$ cat config.mk
export PLATFORM = ihp-sg13g2
export DESIGN_NAME = ip4_axi_rd_arb
export DESIGN_NICKNAME = d
export VERILOG_FILES = /design/src/rtl/ip4_axi_rd_arb.sv
export SDC_FILE = /design/constraint.sdc
export NUM_CORES = 1
export LEC_CHECK = 0
export BUFFER_PORTS_ARGS = -buffer_cell sg13g2_buf_4
export CAP_MARGIN = 0
export CELL_PAD_IN_SITES_DETAIL_PLACEMENT = 0
export CELL_PAD_IN_SITES_GLOBAL_PLACEMENT = 1
export CORE_AREA = 20 20 137 227
export DETAILED_ROUTE_END_ITERATION = 12
export DIE_AREA = 0 0 157 247
export PLACE_DENSITY = 0.95
export SYNTH_ARGS = -nofsm -noshare
export SYNTH_HDL_FRONTEND = slang
export SYNTH_SLANG_ARGS = --single-unit
$ cat constraint.sdc
create_clock -name clk -period 2.1 [get_ports clk]
set_input_delay 0.105 -clock clk [delete_from_list [all_inputs] [get_ports clk]]
set_output_delay 0.105 -clock clk [all_outputs]
set_load 0.01 [all_outputs]
$ cat src/rtl/ip4_axi_rd_arb.sv
// Round-robin arbiter sharing one AXI read master (AR/R) among NREQ internal requesters.
// Latency: AR 1 cycle from req_arvalid to m_arvalid (one AR per 2 cycles); R routing is combinational.
// Backpressure: AR held stable in ISSUE until m_arready; m_rready follows the tagged requester's rready.
module ip4_axi_rd_arb #(
   parameter int NREQ   = 4,
   parameter int AW     = 32,
   parameter int DW     = 64,
   parameter int IDW    = 4,
   parameter int MAXOUT = 8,
   localparam int RIW   = $clog2(NREQ),
   localparam int CW    = $clog2(MAXOUT + 1)
) (
   input  logic                  clk,
   input  logic                  rst_n,
   // requester AR side
   input  logic [NREQ-1:0]       req_arvalid,
   output logic [NREQ-1:0]       req_arready,
   input  logic [NREQ*AW-1:0]    req_araddr,
   input  logic [NREQ*4-1:0]     req_arlen,
   input  logic [NREQ*IDW-1:0]   req_arid,
   // requester R side
   output logic [NREQ-1:0]       req_rvalid,
   input  logic [NREQ-1:0]       req_rready,
   output logic [DW-1:0]         req_rdata,
   output logic [1:0]            req_rresp,
   output logic                  req_rlast,
   output logic [IDW-1:0]        req_rid,
   // AXI master AR
   output logic                  m_arvalid,
   input  logic                  m_arready,
   output logic [AW-1:0]         m_araddr,
   output logic [3:0]            m_arlen,
   output logic [IDW+RIW-1:0]    m_arid,
   // AXI master R
   input  logic                  m_rvalid,
   output logic                  m_rready,
   input  logic [DW-1:0]         m_rdata,
   input  logic [1:0]            m_rresp,
   input  logic                  m_rlast,
   input  logic [IDW+RIW-1:0]    m_rid,
   // status
   output logic [CW-1:0]         outstanding,
   output logic                  err
);

   // AR payload as presented on the master port; the ID carries the requester index on top
   typedef struct packed {
      logic [AW-1:0]      addr;
      logic [3:0]         len;
      logic [IDW+RIW-1:0] id;
   } ar_t;

   typedef enum logic {
      ST_IDLE,
      ST_ISSUE
   } state_t;

   state_t          state_q, state_d;
   ar_t             ar_q, ar_sel;
   logic [RIW-1:0]  last_grant_q;
   logic [RIW-1:0]  gnt_idx;
   logic            gnt_vld;
   logic            grant;
   logic            ar_hs;
   logic            full;
   logic [CW-1:0]   outstanding_q;
   logic            err_q;

   logic [RIW-1:0]  sel;
   logic            sel_ok;
   logic [NREQ-1:0] rdy_sh;
   logic            r_hs;
   logic            rlast_hs;
   logic            bad_beat;
   logic            underflow;

   assign full = (outstanding_q == CW'(MAXOUT));

   // Round-robin search: first valid requester after last_grant, wrapping; nearest candidate wins
   always_comb begin
      logic [RIW-1:0] cand;
      gnt_vld = 1'b0;
      gnt_idx = '0;
      cand    = '0;
      for (int k = NREQ; k >= 1; k--) begin
         cand = RIW'((int'(last_grant_q) + k) % NREQ);
         if (req_arvalid[cand]) begin
            gnt_vld = 1'b1;
            gnt_idx = cand;
         end
      end
   end

   // Payload of the requester currently winning arbitration, ID tagged with its index
   always_comb begin
      ar_sel      = '0;
      ar_sel.addr = req_araddr[int'(gnt_idx)*AW +: AW];
      ar_sel.len  = req_arlen[int'(gnt_idx)*4 +: 4];
      ar_sel.id   = {gnt_idx, req_arid[int'(gnt_idx)*IDW +: IDW]};
   end

   // AR state register
   always_ff @(posedge clk or negedge rst_n) begin
      if (!rst_n) begin
         state_q <= ST_IDLE;
      end else begin
         state_q <= state_d;
      end
   end

   // AR next state and grant: grant only from IDLE with room left; ISSUE waits for the slave
   always_comb begin
      state_d     = state_q;
      req_arready = '0;
      grant       = 1'b0;
      ar_hs       = 1'b0;
      case (state_q)
         ST_IDLE: begin
            if (gnt_vld && !full) begin
               grant                = 1'b1;
               req_arready[gnt_idx] = 1'b1;
               state_d              = ST_ISSUE;
            end
         end
         ST_ISSUE: begin
            if (m_arready) begin
               ar_hs   = 1'b1;
               state_d = ST_IDLE;
            end
         end
         default: state_d = ST_IDLE;
      endcase
   end

   // Capture the granted request; payload stays frozen while the AR waits in ISSUE
   always_ff @(posedge clk or negedge rst_n) begin
      if (!rst_n) begin
         ar_q         <= '0;
         last_grant_q <= RIW'(NREQ - 1);
      end else if (grant) begin
         ar_q         <= ar_sel;
         last_grant_q <= gnt_idx;
      end
   end

   assign m_arvalid = (state_q == ST_ISSUE);
   assign m_araddr  = ar_q.addr;
   assign m_arlen   = ar_q.len;
   assign m_arid    = ar_q.id;

   // R routing: the ID tag selects the owning requester; data/resp/last/id are broadcast
   assign sel = m_rid[IDW+RIW-1:IDW];

   generate
      if (NREQ == (1 << RIW)) begin : g_pow2
         assign sel_ok = 1'b1;
      end else begin : g_npow2
         assign sel_ok = (sel < RIW'(NREQ));
      end
   endgenerate

   // Steer valid to the tagged requester; an impossible tag is sunk so the bus cannot lock up
   always_comb begin
      req_rvalid = '0;
      m_rready   = 1'b1;
      rdy_sh     = req_rready >> sel;
      if (sel_ok) begin
         req_rvalid[sel] = m_rvalid;
         m_rready        = rdy_sh[0];
      end
   end

   assign req_rdata = m_rdata;
   assign req_rresp = m_rresp;
   assign req_rlast = m_rlast;
   assign req_rid   = m_rid[IDW-1:0];

   assign r_hs      = m_rvalid && m_rready;
   assign rlast_hs  = r_hs && m_rlast;
   assign bad_beat  = m_rvalid && !sel_ok;
   assign underflow = rlast_hs && (outstanding_q == '0);

   // Outstanding-burst count: +1 per AR handshake, -1 per last beat, net zero when both coincide
   always_ff @(posedge clk or negedge rst_n) begin
      if (!rst_n) begin
         outstanding_q <= '0;
      end else if (ar_hs && !rlast_hs) begin
         outstanding_q <= outstanding_q + CW'(1);
      end else if (!ar_hs && rlast_hs && (outstanding_q != '0)) begin
         outstanding_q <= outstanding_q - CW'(1);
      end
   end

   // Sticky protocol error: unroutable beat or a last beat with nothing outstanding
   always_ff @(posedge clk or negedge rst_n) begin
      if (!rst_n) begin
         err_q <= 1'b0;
      end else if (bad_beat || underflow) begin
         err_q <= 1'b1;
      end
   end

   assign outstanding = outstanding_q;
   assign err         = err_q;

endmodule

==> results of run 1 <==
power by group:
part           total, µW  switching [µW]  internal (µW)
combinational       2520            1300           1220
sequential          2140             196           1940
clock                581             255            324
flip-flops by register name (all words and copies together) (netlist names):
name,flops
outstanding,4
m_arvalid,1
m_arid,6
m_araddr,32
err,1
last_grant_q,2
m_arlen,4
metal layers:
metal | vias up | global-route usage (%)
Metal4 | 0 | 0.2659
Metal2 | 2029 | 21.96
Metal1 | 2287 | -
Metal3 | 156 | 11.65
Metal5 | - | 0
layout by cell type, fill, tap and decap left out, types with 10 or more instances in the layout:
cell type	n
and3_1	42
o21ai_1	52
a22oi_1	43
a221oi_1	43
dfrbpq_1	50
buf_8	10
a21oi_1	48
buf_1	71
inv_1	95
buf_4	233
critical path: cells and delay by family, from the launching register on:
family | cells | cell delay (ns)
buf+inv | 4 | 0.63
flops | 1 | 0.23
compound gates | 1 | 0.29
simple gates | 3 | 0.28
cell type report:
cell class | count | area (µm²)
fillers | 1511 | 13500
repair buffers | 311 | 3975
multi-input cells | 288 | 3152
flip-flops and latches | 50 | 2449
inverters | 89 | 484.4
clock buffers | 9 | 212.3
clock inverters | 6 | 32.66
metrics by stage:
stage	area [µm²]	hold WS, ns	setup WS (ns)	utilization, %
floorplan	7466	0.1788	1.091	-
global placement	10060	0.2100	0.5230	42.26
detailed placement	10060	0.2100	0.4633	42.26
CTS	10310	0.06508	0.3533	43.29
global route	10310	0.06857	0.2150	43.29
finish	10310	0.08366	0.3905	43.29
cells by family after synthesis:
family	synth area share, %
buffers and inverters	24.99
DFF	32.81
AOI/OAI and AO/OA	28.03
and+or+nand+nor	13.17
muxes	0.9966
worst paths after layout:
| path | start | to | slack (ns) |
|---|---|---|---|
| worst max-delay path | last_grant_q[1] | req_arready[2] | 0.39 |
| worst min-delay path | m_arready | m_arvalid | 0.08 |
| worst max register to register | last_grant_q[1] | m_araddr[19] | 0.46 |
| worst min register to register | m_araddr[17] | m_araddr[17] | 0.30 |
| max in group asynchronous | rst_n | m_arlen[3] | 1.27 |
| min in group asynchronous | rst_n | m_araddr[17] | 0.15 |
==> impl_metrics.csv, run 1 <==
group,metric,value,unit
worst_setup_path,cp-start-kind,"flop",
logic_synthesis,yosysSeqAreaShare,32.81,%
floorplan,initial_core_util,31.36,%
route,wl_metal4,969,µm
global_routing,grt_pass1_wl,34350,µm
worst_setup_path,worstPathArrival,1.60,ns
route,dr_wl_metal3,9555,µm
logic_synthesis,synth_area_leaders,"dfrbpq_1, a221oi_1, and3_1",
global_routing,grt_pass1_vias,4500,
clock_tree,htree_levels,3,
sta,setup_viol,0,
logic_synthesis,synth_flop_cell,"dfrbpq_1",
worst_setup_path,crit_top_cell,"buf_1",
sta,rsz0062_at_grt,"false",
clock_tree,hold_buffers,0,
floorplan,die_w,157,µm
floorplan,ios,373,
floorplan,die_y,247,µm
logic_synthesis,synth_area_per_cell,13.62,µm²
worst_setup_path,worstRegToRegCells,9,
clock_tree,postCtsSetupRepairBufs,0,
logic_synthesis,synth_fp_nets,793,
route,drt-total-wl,23650,µm
clock_tree,cts_resized,0,
sta,hold_violations,0,
worst_hold_path,hold_path.class,"input port to flop",
logic_synthesis,synth_seq_cells,50,
route,routed.top_layer,"Metal4",
clock_tree,cts_tree,"done",
sta,drv_slew,0,
route,viasPerCell,5.939,
floorplan,rows,54,
route,dr.pass1.iters,4,
logic_synthesis,synth_top_area_share,32.81,%
layout,drive_above_1_share,34.00,%
sta,fin_setup_tns,0,ns
clock_tree,numClockSinks,50,
worst_setup_path,critPathCaptureType,"primary output",
logic_synthesis,yosysWarnings,1,
place,place_congestion,0.5754,
route,drt_iter0_markers,264,
logic_synthesis,synthTopCellsByCount,"inv_1, buf_1, o21ai_1",
flow_run,cap_violations,0,
worst_setup_path,path_cells,"buf_1 -> nor2b_1 -> a21oi_1 -> buf_8 -> buf_1 -> nand2_1 -> nor3_1 -> buf_4",
worst_setup_path,slowest_stage,"a21oi_1",
place,dp_hpwl,20480,µm
status,status,"completed",
worst_setup_path,worstPathRequired,2.00,ns
logic_synthesis,yosysTopAreaCell,"dfrbpq_1",
clock_tree,ctsLongestPathBuffers,2,
sta,fin_crit_sh,81.40,%
sta,fmax,0.5850,GHz
worst_setup_path,max_stage_delay,0.29,ns
logic_synthesis,yosysMostFrequentCell,"inv_1",
global_routing,grt_max_degree,9,
layout,syn_to_final_growth,38.03,%
clock_tree,clockRootBuffer,"buf_8",
worst_hold_path,hold_depth,2,
layout,instances_no_fill,753,
power_and_ir_drop,power.density,508.0,mW/mm²
floorplan,core-area,0.02381,mm²
layout,fin_nets,994,
route,route.detailed.drc,0,
logic_synthesis,syn_inst,548,
global_routing,grt_use_total,8.203,%
logic_synthesis,ys_types,30,
route,wire_per_inst,31.41,µm
sta,relSlewSlack,84.99,%
global_routing,globalRouteOverflowTotal,0,
worst_setup_path,path_class,"flop to primary output",
clock_tree,clk_pin_slew,0.03,ns
route,wl_metal2,13120,µm
layout,antenna_cells,0,
worst_setup_path,worstPathMaxFanout,8,
sta,drv_fanout,0,
place,port_buffers,232,
route,ant_nets,0,
floorplan,dieArea,0.03878,mm²
global_routing,antenna_found_initial,0,
sta,period_minus_slack,1.709,ns
logic_synthesis,syn_area,0.007466,mm²
place,dp.cells,738,
route,vias,4472,
sta,worstMarginPinSlew,0.3763,ns
floorplan,taps,0,
power_and_ir_drop,finalPower,5236,µW
power_and_ir_drop,p_leak,0.9195,µW
sta,clock_skew,0.004500,ns
power_and_ir_drop,ir_drop,7599,µV
clock_tree,cts_buffers,9,
clock_tree,clock_latency,0.18,ns
No activity file was read; power rests on OpenSTA's default activity.
==> run 2: changes to the inputs <==
--- a/config.mk
+++ b/config.mk
@@ -9,10 +9,10 @@
 export CAP_MARGIN = 0
 export CELL_PAD_IN_SITES_DETAIL_PLACEMENT = 0
 export CELL_PAD_IN_SITES_GLOBAL_PLACEMENT = 1
-export CORE_AREA = 20 20 137 227
+export CORE_AREA = 20 20 143 237
 export DETAILED_ROUTE_END_ITERATION = 12
-export DIE_AREA = 0 0 157 247
-export PLACE_DENSITY = 0.95
+export DIE_AREA = 0 0 163 257
+export PLACE_DENSITY = 0.91
 export SYNTH_ARGS = -nofsm -noshare
 export SYNTH_HDL_FRONTEND = slang
 export SYNTH_SLANG_ARGS = --single-unit
==> constraint.sdc (replaced) <==
create_clock -name clk -period 1.7 [get_ports clk]
set_input_delay 0.085 -clock clk [delete_from_list [all_inputs] [get_ports clk]]
set_output_delay 0.085 -clock clk [all_outputs]
set_load 0.01 [all_outputs]
==> run 2 against run 1 <==
Net effect: sequential share of layout area is essentially flat; critical path type unchanged; critical endpoint unchanged; clock skew shrank 0.0019 ns; die area grew 8.0%; final cell count is the same; combinational power grew 24%; largest cell class unchanged; critical path depth is the same; core utilization shrank 3.4 points; routed wire length grew 2.7%.
==> impl_metrics.csv, run 2 (same netlist as run 1, synthesis figures left out) <==
group,metric,value,unit
clock_tree,hold_buffers,0,
place,dp_hpwl,21190,µm
global_routing,grt_pass1_wl,34780,µm
worst_setup_path,path_class,"flop to primary output",
floorplan,taps,0,
sta,fin_crit_sh,89.05,%
floorplan,die_w,163,µm
clock_tree,clockRootBuffer,"buf_8",
power_and_ir_drop,power.density,628.5,mW/mm²
worst_setup_path,cp-start-kind,"flop",
global_routing,grt_use_total,7.782,%
sta,drv_fanout,0,
sta,drv_slew,0,
floorplan,dieArea,0.04189,mm²
layout,syn_to_final_growth,38.27,%
floorplan,initial_core_util,28.82,%
global_routing,globalRouteOverflowTotal,0,
layout,fin_util,39.85,%
clock_tree,clock_latency,0.18,ns
worst_setup_path,worstPathRequired,1.62,ns
route,viasPerCell,5.765,
place,port_buffers,232,
route,wl_metal4,693,µm
route,wl_metal2,13060,µm
route,vias,4341,
worst_setup_path,critPathCaptureType,"primary output",
layout,fin_nets,994,
clock_tree,clk_pin_slew,0.03,ns
floorplan,core-area,0.02591,mm²
clock_tree,ctsLongestPathBuffers,2,
clock_tree,cts_tree,"done",
power_and_ir_drop,p_leak,1.041,µW
place,place_congestion,0.5771,
floorplan,ios,373,
layout,final_cell_mix,"buf_4, inv_1, buf_1, o21ai_1, dfrbpq_1",
sta,clock_skew,0.002635,ns
route,ant_nets,0,
worst_setup_path,reg2reg_slack,0.21,ns
sta,holdWs,0.07090,ns
route,drt-total-wl,24290,µm
route,routed.top_layer,"Metal4",
layout,largest_reg_flops,32,
global_routing,antenna_found_initial,0,
power_and_ir_drop,finalPower,6489,µW
layout,fill_cells,1710,
global_routing,grt_max_degree,9,
flow_run,cap_violations,0,
sta,fin_setup_tns,0,ns
sta,worstMarginPinSlew,0.3419,ns
route,drt_iter0_markers,292,
sta,relSlewSlack,86.36,%
status,status,"completed",
clock_tree,cts_buffers,9,
sta,fmax,0.6606,GHz
floorplan,die_y,257,µm
power_and_ir_drop,ir_drop,8343,µV
worst_setup_path,worstPathMaxFanout,8,
route,wire_per_inst,32.26,µm
global_routing,grt_pass1_vias,4384,
sta,setup_viol,0,
layout,drive_above_1_share,34.53,%
route,route.detailed.drc,0,
sta,hold_violations,0,
layout,mostFrequentLayoutCell,"buf_4",
worst_hold_path,hold_path.class,"input port to flop",
layout,antenna_cells,0,
route,dr.pass1.iters,4,
worst_setup_path,worstPathArrival,1.43,ns
clock_tree,htree_levels,3,
sta,rsz0062_at_grt,"false",
floorplan,rows,56,
sta,period_minus_slack,1.514,ns
route,dr_wl_metal3,10530,µm
clock_tree,numClockSinks,50,
-- run 2: final cells by class --
cell class	instances	area [µm²]	area share [%]
Timing Repair Buffer	311	3993	38.68
Multi-Input combinational cell	288	3152	30.53
Sequential cell	50	2449	23.73
Inverter	89	484.4	4.692
Clock buffer	9	212.3	2.056
Clock inverter	6	32.66	0.3163
-- run 2: where the power goes --
part	internal (µW)	switching, µW	total (µW)
logic	1520	1590	3120
clock network	401	322	724
registers	2400	251	2650
-- run 2: routing by layer --
metal	track usage, %	vias to the layer above
Metal5	0	-
Metal4	0.3359	0
Metal3	11.61	133
Metal2	20.18	1930
Metal1	-	2278
-- run 2: path summary, 6_finish.rpt --
path,end,depth (start not counted),from
hold / removal,m_arvalid,2,m_arready
max in group asynchronous,outstanding[0],3,rst_n
setup reg to reg,m_araddr[9],8,last_grant_q[1]
setup / recovery,req_arready[2],8,last_grant_q[1]
min in group asynchronous,m_araddr[17],1,rst_n
hold reg to reg,m_araddr[20],2,m_araddr[20]
-- run 2: critical path, stage by stage (launching register included) --
cell and delay [ns]:
dfrbpq_1 0.25, buf_1 0.14, nor2b_1 0.05, a21oi_1 0.12, buf_2 0.17, buf_1 0.18, nand2_1 0.10, nor3_1 0.11
buf_4 0.13
-- run 2: repair_timing --
action,4_1_cts,5_1_grt
endpoints found under the setup margin,0,1
setup buffers,0,0
gates resized for setup,0,1
-- run 2: metrics by stage --
step | cells | area (µm²) | setup slack [ns]
finish | 753 | 10320 | 0.1862
global route | 753 | 10320 | 0.02573
CTS | 753 | 10320 | 0.1287
detailed placement | 738 | 10080 | 0.2232
global placement | 738 | 10080 | 0.2493
floorplan | 548 | 7466 | 0.6913
==> run 3: changes to the inputs <==
==> config.mk (replaced) <==
export PLATFORM = ihp-sg13g2
export DESIGN_NAME = ip4_axi_rd_arb
export DESIGN_NICKNAME = d
export VERILOG_FILES = /design/src/rtl/ip4_axi_rd_arb.sv
export SDC_FILE = /design/constraint.sdc
export NUM_CORES = 1
export LEC_CHECK = 0
export ABC_AREA = 1
export CAP_MARGIN = 0
export CELL_PAD_IN_SITES_DETAIL_PLACEMENT = 0
export CELL_PAD_IN_SITES_GLOBAL_PLACEMENT = 1
export CORE_AREA = 20 20 137 227
export DETAILED_ROUTE_END_ITERATION = 12
export DIE_AREA = 0 0 157 247
export DONT_BUFFER_PORTS = 1
export PLACE_DENSITY = 0.73
export SKIP_CTS_REPAIR_TIMING = 1
export SYNTH_ARGS = -nofsm -noshare
export SYNTH_HDL_FRONTEND = slang
export SYNTH_SLANG_ARGS = --single-unit
==> run 3 against run 2 <==
Net effect: via count down 16%; core utilization down 8.3 points; area after synthesis up 0.58%; worst hold slack worse by 0.061 ns; clock skew about the same; routed wire length down 14%; clock-buffer cell count unchanged; setup slack worse by 0.13 ns; sequential share of layout area up 8.9 points; largest cell class is now multi-input gates.
==> impl_metrics.csv, run 3 <==
group,metric,value,unit
status,status,"completed",
clock_tree,cts_buffers,9,
worst_setup_path,worstRegToRegCells,14,
sta,hold_violations,0,
floorplan,dieArea,0.03878,mm²
logic_synthesis,synthTopCellsByCount,"nand2_1, buf_1, nand2_2",
worst_setup_path,path_class,"flop to flop",
worst_hold_path,hold_path.class,"input port to async pin",
sta,drv_fanout,0,
sta,holdWs,0.009732,ns
clock_tree,ctsLongestPathBuffers,2,
logic_synthesis,ys_types,24,
route,route.detailed.drc,0,
worst_setup_path,worstPathMaxFanout,8,
worst_setup_path,worstPathArrival,1.71,ns
floorplan,taps,0,
logic_synthesis,yosysSeqAreaShare,32.62,%
clock_tree,numClockSinks,50,
clock_tree,clock_latency,0.18,ns
sta,fmax,0.6085,GHz
layout,antenna_cells,0,
sta,layout_setup_ws,0.05673,ns
clock_tree,htree_levels,3,
layout,final_cell_mix,"nand2_1, nand2_2, nor2_1, nand3_1, dfrbpq_1",
logic_synthesis,synth_area_leaders,"dfrbpq_1, nand2_1, nand2_2",
floorplan,rows,54,
logic_synthesis,synth_seq_cells,50,
layout,fill_cells,1652,
worst_setup_path,worstPathRequired,1.76,ns
layout,syn_to_final_growth,0.04831,%
floorplan,die_y,247,µm
sta,setup_viol,0,
floorplan,core-area,0.02381,mm²
sta,clock_skew,0.002185,ns
flow_run,cap_violations,0,
route,wl_metal4,1417,µm
worst_setup_path,reg2reg_slack,0.06,ns
route,ant_nets,0,
route,routed.top_layer,"Metal5",
route,wire_per_inst,36.83,µm
sta,worstMarginPinSlew,0.2311,ns
sta,fin_crit_sh,96.66,%
global_routing,grt_pass1_wl,29510,µm
place,port_buffers,0,
global_routing,antenna_found_initial,0,
clock_tree,cts_tree,"done",
sta,relSlewSlack,90.78,%
global_routing,globalRouteOverflowTotal,0,
layout,mostFrequentLayoutCell,"nand2_1",
logic_synthesis,synth_top_area_share,32.62,%
worst_setup_path,critPathCaptureType,"flop",
worst_setup_path,cp-start-kind,"flop",
clock_tree,clockRootBuffer,"buf_8",
logic_synthesis,synth_area_per_cell,12.64,µm²
place,preCtsSetupSlack,-0.07182,ns
route,dr.pass1.iters,4,
route,wl_metal2,11330,µm
floorplan,die_w,157,µm
route,drt_iter0_markers,236,
layout,largest_reg_flops,32,
logic_synthesis,synth_fp_nets,839,
clock_tree,clk_pin_slew,0.03,ns
logic_synthesis,yosysMostFrequentCell,"nand2_1",
global_routing,grt_max_degree,51,
global_routing,grt_use_total,7.231,%
logic_synthesis,yosysTopAreaCell,"dfrbpq_1",
logic_synthesis,syn_area,0.007510,mm²
logic_synthesis,syn_inst,594,
worst_setup_path,r2r-end,"m_araddr[0]",
floorplan,initial_core_util,31.54,%
logic_synthesis,synth_flop_cell,"dfrbpq_1",
sta,period_minus_slack,1.643,ns
layout,fin_nets,811,
place,dp_hpwl,17600,µm
logic_synthesis,yosysWarnings,1,
floorplan,ios,373,
place,place_congestion,0.6091,
route,drt-total-wl,20990,µm
route,viasPerCell,6.384,
sta,drv_slew,0,
global_routing,grt_pass1_vias,3490,
layout,drive_above_1_share,30.53,%
worst_setup_path,r2r-start,"last_grant_q[0]",
route,vias,3639,
route,dr_wl_metal3,8233,µm
run 3: cell count changes after synthesis, moves of 44 or more:
cell | previous run | this run
nand3_1 | 2 | 49
nand2_2 | 0 | 60
inv_1 | 89 | 22
nor2_2 | 1 | 45
nand2_1 | 9 | 93
nor2_1 | 7 | 56
run 3: worst max-delay path by stage:
stage / depth (start not counted) / slack (ns) / from / end
after floorplan: 13 / 0.33 / last_grant_q[0] / m_araddr[30]
after global placement: 15 / 0.08 / last_grant_q[0] / m_araddr[25]
after detailed placement: 16 / -0.07 / last_grant_q[0] / m_araddr[4]
after CTS: 16 / -0.09 / last_grant_q[0] / m_araddr[4]
after global routing: 15 / -0.04 / last_grant_q[1] / m_araddr[22]
final: 14 / 0.06 / last_grant_q[0] / m_araddr[0]
run 3: final cells by class:
type | instances | area (µm²) | share of cell area [%]
clock buffers | 9 | 212.3 | 2.825
clock inverters | 6 | 32.66 | 0.4347
inverters | 25 | 141.5 | 1.884
multi-input cells | 420 | 3897 | 51.87
flip-flops and latches | 50 | 2453 | 32.65
repair buffers | 60 | 776.6 | 10.34
run 3: metrics by stage:
step | cells | utilization, % | area (µm²) | setup TNS, ns
6_report | 570 | 31.56 | 7513 | 0
5_1_grt | 570 | 31.56 | 7513 | -0.5351
4_1_cts | 560 | 30.72 | 7314 | -0.8806
3_5_place_dp | 545 | 29.69 | 7069 | -0.6537
3_3_place_gp | 544 | 29.66 | 7062 | 0
2_1_floorplan | 594 | - | 7510 | 0
run 3: critical path, stage by stage, from the launching register on:
cell and delay (ns):
dfrbpq_2 0.23, xnor2_1 0.19, inv_2 0.08, and2_2 0.11
nor2_2 0.09, nand3_1 0.12, nand2_2 0.05, buf_1 0.12
nor2_2 0.07, buf_8 0.09, buf_2 0.12, nand2_1 0.05
nand3_1 0.09, nor2b_1 0.09, nor2_2 0.04
run 3: layer usage:
layer	vias up	track usage [%]
Metal4	2	0.7514
Metal2	1630	19.69
Metal5	-	0
Metal1	1790	-
Metal3	217	9.595
run 3: logic make-up after synthesis:
group,after synthesis,share of synthesized area [%]
AND/OR/NAND/NOR,356,42.04
flip-flops,50,32.62
XOR/XNOR,3,0.5799
buffers and inverters,124,15.78
AO/OA/AOI/OAI,61,8.988
Power of run 3 is not shown: default switching activity piles up to over one toggle a cycle in this logic, so the estimate is an artifact.
